$ cat config.mk
export PLATFORM = asap7
export DESIGN_NAME = hazard_detection
export DESIGN_NICKNAME = d
export VERILOG_FILES = /design/src/rtl/pipeline_pkg.sv /design/src/rtl/reg_match.sv /design/src/rtl/hazard_detection.sv
export SDC_FILE = /design/constraint.sdc
export NUM_CORES = 1
export LEC_CHECK = 0
export BUFFER_PORTS_ARGS = -buffer_cell BUFx2_ASAP7_75t_R
export CORE_UTILIZATION = 45
export CORNER = WC
export DETAILED_ROUTE_END_ITERATION = 8
export PLACE_DENSITY = 0.71
export SYNTH_ARGS = -nofsm -noshare
export SYNTH_HDL_FRONTEND = slang
export SYNTH_SLANG_ARGS = --single-unit
$ cat constraint.sdc
# times in ps, capacitances in fF
create_clock -name i_clk -period 820 [get_ports i_clk]
set_clock_uncertainty 15 [all_clocks]
set_input_delay 164 -clock i_clk [delete_from_list [all_inputs] [get_ports i_clk]]
set_output_delay 164 -clock i_clk [all_outputs]
set_load 0.5 [all_outputs]
$ cat src/rtl/pipeline_pkg.sv
// pipeline_pkg: shared register-address types for the pipeline control blocks
package pipeline_pkg;
  localparam int REG_ADDR_W = 5;
  typedef logic [REG_ADDR_W-1:0] reg_addr_t;
  localparam reg_addr_t REG_ZERO = '0;
endpackage

$ cat src/rtl/reg_match.sv
// reg_match: destination/source compare that never matches on x0
module reg_match import pipeline_pkg::*; #(
  parameter int W = REG_ADDR_W
) (
  input  logic [W-1:0] dst,
  input  logic [W-1:0] src,
  output logic         match
);
  assign match = (dst != W'(REG_ZERO)) && (dst == src);
endmodule

$ cat src/rtl/hazard_detection.sv
// hazard_detection: load-use stall control with registered stall statistics
module hazard_detection #(
  parameter int REG_ADDR_W = pipeline_pkg::REG_ADDR_W,
  parameter int CNT_W      = 16
) (
  input  logic                  i_clk,
  input  logic                  i_rst_n,
  input  logic [REG_ADDR_W-1:0] i_id_rs1,
  input  logic [REG_ADDR_W-1:0] i_id_rs2,
  input  logic [REG_ADDR_W-1:0] i_id_rd,
  input  logic [REG_ADDR_W-1:0] i_ex_rd,
  input  logic                  i_ex_read,
  output logic                  o_pc_enable,
  output logic                  o_if_id_register_enable,
  output logic                  o_pipeline_stall,
  output logic                  o_stalled_q,
  output logic [CNT_W-1:0]      o_stall_count
);
  logic m1, m2, hazard, unused_id_rd;
  reg_match #(.W(REG_ADDR_W)) u_rs1 (.dst(i_ex_rd), .src(i_id_rs1), .match(m1));
  reg_match #(.W(REG_ADDR_W)) u_rs2 (.dst(i_ex_rd), .src(i_id_rs2), .match(m2));
  assign hazard                  = i_ex_read && (m1 || m2);
  assign o_pc_enable             = !hazard;
  assign o_if_id_register_enable = !hazard;
  assign o_pipeline_stall        = !hazard;
  assign unused_id_rd            = ^i_id_rd;
  always_ff @(posedge i_clk) begin
    if (!i_rst_n) begin
      o_stalled_q   <= 1'b0;
      o_stall_count <= '0;
    end else begin
      o_stalled_q <= hazard;
      if (hazard && o_stall_count != '1) o_stall_count <= o_stall_count + 1'b1;
    end
  end
endmodule

==> qor.csv, run 1 <==
metric;value;unit
final_cell_count_no_fill;210;
final-setup-viol-count;0;
setup_ws;150.0;ps
leakage;0.2547;µW
crit_top_cell;BUFx2;
yosys.area.top_type;DFFHQNx1;
crit_fanout;9;
drv_slew;0;
cp-end-kind;output port;
ys_warn_count;1;
drtIter0Drc;20;
finalWeightedCongestion;0.4786;
dp.cells;206;
yosys-top-cells-area;DFFHQNx1 29%, XOR2x2 9.5%, INVx1 5.4%;
cts_tree;built;
cap_violations;0;
routedWlPerCell;1.543;µm
gr-total-overflow;0;
worst_pin_slew;126.1;ps
cp_data_arrival_time;491;ps
cts_root_buffer;BUFx2;
power_density;1813;nW/µm²
n_antenna_cell;0;
timing.fmax;1493;MHz
drive_gt1_share;46.99;%
vias;1285;
grt_max_degree;19;
die_w;8.122;µm
wl;324;µm
track_usage;6.472;%
cts_resized;0;
synthFlopType;DFFHQNx1;
hold_viol_final;0;
dr.pass1.iters;2;
fin_nets;190;
syn_inst;131;
ir_drop;0.6391;mV
startpoint_type;input pin;
worstPathRequired;641;ps
avgSynthCellArea;0.1288;µm²
drc;0;
rsz0062_at_grt;no;
vias_per_cell;6.119;
slowest_stage;OR5x1;
crit_path_max_incr_delay;100;ps
syn-num-nets;154;
synth_top_cell_area_share;29.39;%
io_buffers;37;
ys_types;33;
post-place-ws;152.9;ps
final_min_period_over_clock_period;81.71;%
cts_htree_levels;1;
ys_ff_latch;17;
r2r_cells;5;
cts_hold_buf;0;
hold_class;flip-flop to flip-flop;
async_flop_share;0;%
area_growth;22.56;%
initial_core_util;46.96;%
postRouteAntennaNets;0;
clk_pin_slew;50;ps
place_hpwl;264.7;µm
clk_latency;67;ps
die-area;65.97;µm²
grt_pass1_wl;556;µm
grt_pass1_vias;1303;
die_h;8.122;µm
fin_setup_tns;0;ps
cts_setup_buffers;0;
core-area;35.93;µm²
worstHoldPathCells;1;
status;complete, no violations;
slew_headroom;60.60;%
period_needed;670.0;ps
yosysSeqAreaShare;29.39;%
cts_max_path_buffers;2;
cts_sinks;17;
crit_chain;BUFx2 -> XOR2x2 -> OR5x1 -> AOI21x1 -> INVx4 -> BUFx2;
path_class;input pin to output port;
synth.cell_area;16.87;µm²
cts_made_buffers;3;
pin_count;43;
row_count;22;
-- cell type report --
cell class / count / area (µm²)
Tap cell: 44 / 1.283
Clock buffer: 4 / 0.4228
Sequential cell: 17 / 4.957
Multi-Input combinational cell: 86 / 10.31
Inverter: 22 / 1.006
Fill cell: 212 / 15.25
Timing Repair Buffer: 37 / 2.697
-- final timing paths --
check | start | end | slack [ps]
worst max-delay path | i_ex_rd[4] | o_pipeline_stall | 150
worst min-delay path | o_stall_count[15]$_SDFFE_PN0P_ | o_stall_count[15]$_SDFFE_PN0P_ | 82
worst max register to register | o_stall_count[1]$_SDFFE_PN0P_ | o_stall_count[11]$_SDFFE_PN0P_ | 344
worst min register to register | o_stall_count[15]$_SDFFE_PN0P_ | o_stall_count[15]$_SDFFE_PN0P_ | 82
-- through the flow --
step / hold WS [ps] / instance area, µm² / total power [µW] / util [%]
after global routing: 86.10 / 20.67 / 38.58 / 57.55
after detailed placement: 83.50 / 20.25 / 25.13 / 56.37
final: 82.44 / 20.67 / 37.49 / 57.55
after CTS: 83.56 / 20.67 / 37.75 / 57.55
after global placement: 80.90 / 20.25 / 25.02 / 56.37
after floorplan: 75.48 / 16.87 / 23.20 / -
-- synthesized netlist by cell type, types with 4 or more instances --
cell type and instances:
AND2x2 6, DFFHQNx1 17, XOR2x2 10, NOR2x1 4
AND5x1 4, OA21x2 5, AND3x1 5, NAND2x1 5
AO21x1 5, OR3x1 8, OR4x1 6, INVx1 21
-- registers in the layout, summed over array words and instances (netlist names) --
register       count
o_stalled_q        1
o_stall_count     16
-- kinds of logic after synthesis --
group / after synthesis / synth area share, %
xor+xnor: 11 / 10.46
flops: 17 / 29.39
compound gates: 24 / 19.88
buf+inv: 28 / 9.507
simple gates: 51 / 30.77
-- report_power, final --
part           total (µW)  switching [µW]  internal (µW)  leakage, µW
logic                4.87            1.99           2.68        0.205
clock network        13.3            6.32           6.94      0.00707
registers            19.4          0.0399           19.3       0.0426
total                37.5            8.34           28.9        0.255
-- placed cells by master, fill, tap and decap left out, types with 2 or more instances in the layout --
master    count
BUFx2        40
AO21x1        5
AND3x1        5
OR5x2         2
AOI21x1       2
AND4x1        2
OR4x1         6
OA21x2        5
NOR2x1        4
OA211x2       2
OR3x1         8
OA31x2        3
AND5x1        4
OR5x1         2
AND4x2        2
INVx1        21
AND2x2        6
DFFHQNx1     17
XOR2x2       10
NOR3x1        3
AOI211x1      2
NAND2x1       5
-- layer usage --
metal,part of all wire (%),up-vias,global-route usage [%],wire length (µm)
M6,0,0,0,0
M5,4.9,0,3.277,16
M1,-,532,-,-
M7,0,-,0,0
M2,35,658,13.05,115
M3,50,76,13.00,162
M4,9.0,19,2.310,29
-- worst max-delay path, delay by kind of cell --
family,cells,cell delay [ps]
compound gates,1,75
xor+xnor,1,41
buf+inv,3,107
simple gates,1,100
Note: power is estimated with default switching activity, not from simulation.
==> run 2: changes to the inputs <==
ABC_AREA = 1   (was default)
PLACE_DENSITY = 0.69   (was 0.71)
clock period = 660 ps   (was 820 ps; I/O delays follow)
==> run 2 against run 1 <==
Die area increased by 15%. Highest routed layer unchanged. Global-route usage shrank 0.76 points. Sequential cell count unchanged. Count of clock-buffer cells in the layout did not move. Sequential power is 26% higher.
==> qor.csv, run 2 <==
metric;value;unit
drive_gt1_share;40.64;%
die-area;75.95;µm²
wl_m4;19;µm
wl_m3;169;µm
cap_violations;0;
ys_types;22;
cts_resized;0;
crit_path_max_incr_delay;120;ps
ys_warn_count;1;
slowest_stage;DFFHQNx1;
cts_setup_buffers;0;
track_usage;5.712;%
cp_data_arrival_time;557;ps
yosys.area.top_type;DFFHQNx1;
wl;329;µm
power_density;1925;nW/µm²
core-area;43.04;µm²
die_h;8.715;µm
wl_m2;117;µm
crit_start;o_stall_count[0]$_SDFFE_PN0P_;
rsz0062_at_grt;no;
dp.cells;231;
timing.fmax;1976;MHz
pin_count;43;
synthTopCellsByCount;20 x XOR2x2, 19 x AOI21x1, 19 x INVx1;
fin_total_pwr;45.42;µW
cts_max_path_buffers;2;
hold_viol_final;0;
area_growth;16.24;%
clk_latency;67;ps
post-place-ws;155.7;ps
cts_made_buffers;3;
postRouteAntennaNets;0;
setup_ws;154.0;ps
layout_common_cells;41 x BUFx2, 20 x XOR2x2, 19 x INVx1, 19 x AOI21x1, 17 x DFFHQNx1;
drv_slew;0;
slew_headroom;29.43;%
min_from;i_rst_n;
initial_core_util;47.15;%
crit_fanout;22;
crit_chain;NOR2x2 -> NAND2x2 -> INVx2 -> NAND2x2 -> NOR2x2 -> NAND3x2 -> INVx1 -> OAI21x1 -> AOI21x1;
n_antenna_cell;0;
vias;1319;
syn_inst;154;
leakage;0.2828;µW
row_count;24;
vias_per_cell;5.613;
status;complete, no violations;
avgSynthCellArea;0.1318;µm²
place_hpwl;267;µm
cts_root_buffer;BUFx2;
synth_most_common_cell;XOR2x2;
io_buffers;37;
layout_commonest_cell;BUFx2;
synth_top_cell_area_share;24.43;%
final_cell_count_no_fill;235;
cp-end-kind;flip-flop;
nFillCells;235;
worstPathRequired;711;ps
grt_pass1_wl;556;µm
startpoint_type;flip-flop;
final_min_period_over_clock_period;76.66;%
dr.pass1.iters;3;
finalWeightedCongestion;0.4885;
fin_setup_tns;0;ps
r2r_start;o_stall_count[0]$_SDFFE_PN0P_;
hold_class;input pin to flip-flop;
largest_reg_flops;16;
cts_htree_levels;1;
ys_ff_latch;17;
synthFlopType;DFFHQNx1;
reg_top3;o_stall_count x16, o_stalled_q x1;
yosys-top-cells-area;DFFHQNx1 24%, XOR2x2 16%, NAND3x1 12%;
path_class;flip-flop to flip-flop;
worst_pin_slew;225.8;ps
routedWlPerCell;1.400;µm
die_w;8.715;µm
grt_max_degree;29;
synth.cell_area;20.30;µm²
drc;0;
fin_util;54.81;%
largest-register;o_stall_count;
cts_tree;built;
yosysSeqAreaShare;24.43;%
cts_hold_buf;0;
clk_pin_slew;47;ps
syn-num-nets;177;
gr-total-overflow;0;
cts_sinks;17;
drtIter0Drc;3;
period_needed;506.0;ps
grt_pass1_vias;1348;
final-setup-viol-count;0;
async_flop_share;0;%
fin_nets;211;
ir_drop;0.4858;mV
==> run 2: path summary, 6_finish.rpt <==
path / slack [ps] / depth (start not counted) / end
hold reg to reg: 92 / 2 / o_stall_count[7]$_SDFFE_PN0P_
setup reg to reg: 154 / 9 / o_stall_count[10]$_SDFFE_PN0P_
hold / removal: 88 / 3 / o_stall_count[12]$_SDFFE_PN0P_
setup / recovery: 154 / 9 / o_stall_count[10]$_SDFFE_PN0P_
==> run 2: logic make-up after synthesis <==
family | Yosys count | share of synthesized area [%]
simple gates | 48 | 28.30
compound gates | 35 | 18.82
buf+inv | 32 | 11.06
xor+xnor | 22 | 17.39
flops | 17 | 24.43
==> run 2: area by class of cell <==
class                      instances  area (µm²)  share of cell area, %
multi-input combinational        105       13.09                  55.50
inverter                          23       1.064                  4.512
timing repair buffer              38       2.785                  11.80
tap                               48       1.400                  5.933
clock buffer                       4      0.2916                  1.236
sequential                        17       4.957                  21.01
==> run 2: per-stage QoR <==
step	instance area, µm²	hold WS, ps
global route	23.59	82.78
global placement	23.30	89.69
finish	23.59	87.81
floorplan	20.30	87.37
detailed placement	23.30	92.28
CTS	23.59	84.61
==> run 2: per-layer routing <==
layer	part of all wire, %	GRT usage (%)	up-vias
M7	0	0	-
M2	36	10.60	692
M3	51	11.57	49
M1	-	-	549
M5	7.3	3.535	0
M4	5.8	2.198	29
M6	0	0	0
==> run 2: report_power, final <==
group          internal [µW]  total (µW)  leakage (µW)  switching, µW
Combinational           4.15        8.35         0.236           3.96
Sequential              24.2        24.5        0.0427          0.258
Clock                   4.80        12.5       0.00377           7.71
==> run 2: worst max-delay path: cells and delay by family, from the launching register on <==
kind                   cells  cell delay, ps
AOI/OAI and AO/OA          2              50
buffers and inverters      2              78
DFF                        1             120
and+or+nand+nor            5             237
==> run 3: changes to the inputs <==
clock period = 490 ps   (was 660 ps; I/O delays follow)
==> run 3 against run 2 <==
Hold slack got worse by 36 ps. Register-to-register slack got worse by 120 ps. Largest power group unchanged. First-iteration DRC count rose to 7.3 times the previous value.
==> qor.csv, run 3 (same netlist as run 2, synthesis figures left out) <==
metric;value;unit
hold_class;input pin to flip-flop;
cap_violations;0;
cts_made_buffers;3;
largest_reg_flops;16;
cts_sinks;17;
worst_pin_slew;228.5;ps
row_count;24;
power_frac_seq;53.5;%
drv_slew;0;
p_comb_share;18.6;%
whs;51.89;ps
crit_chain;NOR2x1 -> NAND2x2 -> INVx2 -> NAND2x2 -> NOR2x2 -> NAND3x2 -> BUFx3 -> NAND3x1 -> AOI21x1;
layout_commonest_cell;BUFx2;
crit_top_cell;NAND2x2;
layout_common_cells;45 x BUFx2, 20 x XOR2x2, 19 x INVx1, 19 x AOI21x1, 17 x DFFHQNx1;
worstPathRequired;522;ps
dr.pass1.iters;2;
vias_per_cell;5.544;
timing.fmax;2190;MHz
drtIter0Drc;22;
wl_m3;168;µm
place_hpwl;282.5;µm
die_h;8.715;µm
period_needed;456.7;ps
clk_pin_slew;50;ps
postRouteAntennaNets;0;
cp-end-kind;flip-flop;
clk_latency;67;ps
clkPwrFrac;27.9;%
cts_tree;built;
final-setup-viol-count;0;
die_w;8.715;µm
p_switching;16.40;µW
cp_data_arrival_time;489;ps
crit_fanout;10;
cts_max_path_buffers;2;
wl_m2;126;µm
startpoint_type;flip-flop;
reg_top3;o_stall_count x16, o_stalled_q x1;
cts_htree_levels;1;
wl;338;µm
final_min_period_over_clock_period;93.20;%
drc;0;
crit_path_max_incr_delay;108;ps
cts_hold_buf;0;
fin_setup_tns;0;ps
ir_drop;0.7597;mV
cts_root_buffer;BUFx2;
grt_pass1_vias;1324;
leakage;0.2995;µW
vias;1336;
track_usage;5.740;%
power_density;2547;nW/µm²
p_int;44.88;µW
io_buffers;37;
largest-register;o_stall_count;
die-area;75.95;µm²
crit_buf_inv;2;
pin_count;43;
initial_core_util;47.15;%
core-area;43.04;µm²
path_class;flip-flop to flip-flop;
n_antenna_cell;0;
gr-total-overflow;0;
rsz0062_at_grt;no;
r2r_slack;33;ps
grt_max_degree;21;
grt_pass1_wl;559;µm
cp_top_family;simple AND/OR/NAND/NOR gates;
wl_m4;19;µm
finalWeightedCongestion;0.4878;
status;complete, no violations;
slowest_stage;DFFHQNx1;
hold_viol_final;0;
cts_resized;0;
fin_nets;217;
routedWlPerCell;1.402;µm
area_growth;19.11;%
drive_gt1_share;42.49;%
swShare;26.63;%
slew_headroom;28.58;%
-- run 3: cell types whose count changed in the layout (fill, tap and decap cells not counted), sizes merged --
| cell | previous run | this run |
|---|---|---|
| BUF | 42 | 48 |
-- run 3: final timing paths --
kind                                 start                             end  depth (start not counted)
max          o_stall_count[3]$_SDFFE_PN0P_   o_stall_count[6]$_SDFFE_PN0P_                          9
max reg2reg  o_stall_count[3]$_SDFFE_PN0P_   o_stall_count[6]$_SDFFE_PN0P_                          9
min reg2reg  o_stall_count[7]$_SDFFE_PN0P_   o_stall_count[7]$_SDFFE_PN0P_                          2
min                                i_rst_n  o_stall_count[12]$_SDFFE_PN0P_                          3
-- run 3: area by class of cell --
cell class | instances | area, µm²
Fill cell | 244 | 18.87
Multi-Input combinational cell | 105 | 13.09
Sequential cell | 17 | 4.957
Timing Repair Buffer | 44 | 3.368
Tap cell | 48 | 1.400
Inverter | 23 | 1.064
Clock buffer | 4 | 0.2916
-- run 3: timing repair --
item	in CTS	in global routing
setup endpoints to repair	0	4
setup buffers	0	1
hold endpoints to repair	0	0
-- run 3: through the flow --
step	worst slack, ps	std cells	cell area, µm²	utilization [%]	power, µW
floorplan	72.69	154	20.30	-	42.95
global placement	29.39	236	23.81	55.32	45.70
detailed placement	20.42	236	23.81	55.32	45.94
CTS	12.61	240	24.10	56.00	61.71
global route	11.48	241	24.17	56.17	63.22
finish	33.32	241	24.17	56.17	61.58
-- run 3: worst reg2reg max path, stage delays in order (launching register included) --
cell and delay (ps):
DFFHQNx1 108, NOR2x1 36, NAND2x2 30, INVx2 22, NAND2x2 28, NOR2x2 38, NAND3x2 56, BUFx3 62
NAND3x1 24, AOI21x1 19
-- run 3: per-layer routing --
metal  GRT usage, %  share of wire, %  vias up
M3            11.53                50       54
M1                -                 -      562
M7                0                 0        -
M5            3.255               7.1        0
M2            11.13                37      692
M6                0                 0        0
M4            2.091               5.6       28
-- run 3: power by group through the flow --
stage               clock network (µW)  registers (µW)  logic [µW]
finish                            17.2            33.0        11.4
global route                      18.3            33.0        12.0
CTS                               17.2            33.0        11.5
detailed placement                   0            34.4        11.5
global placement                     0            34.4        11.3
floorplan                            0            34.4        8.51
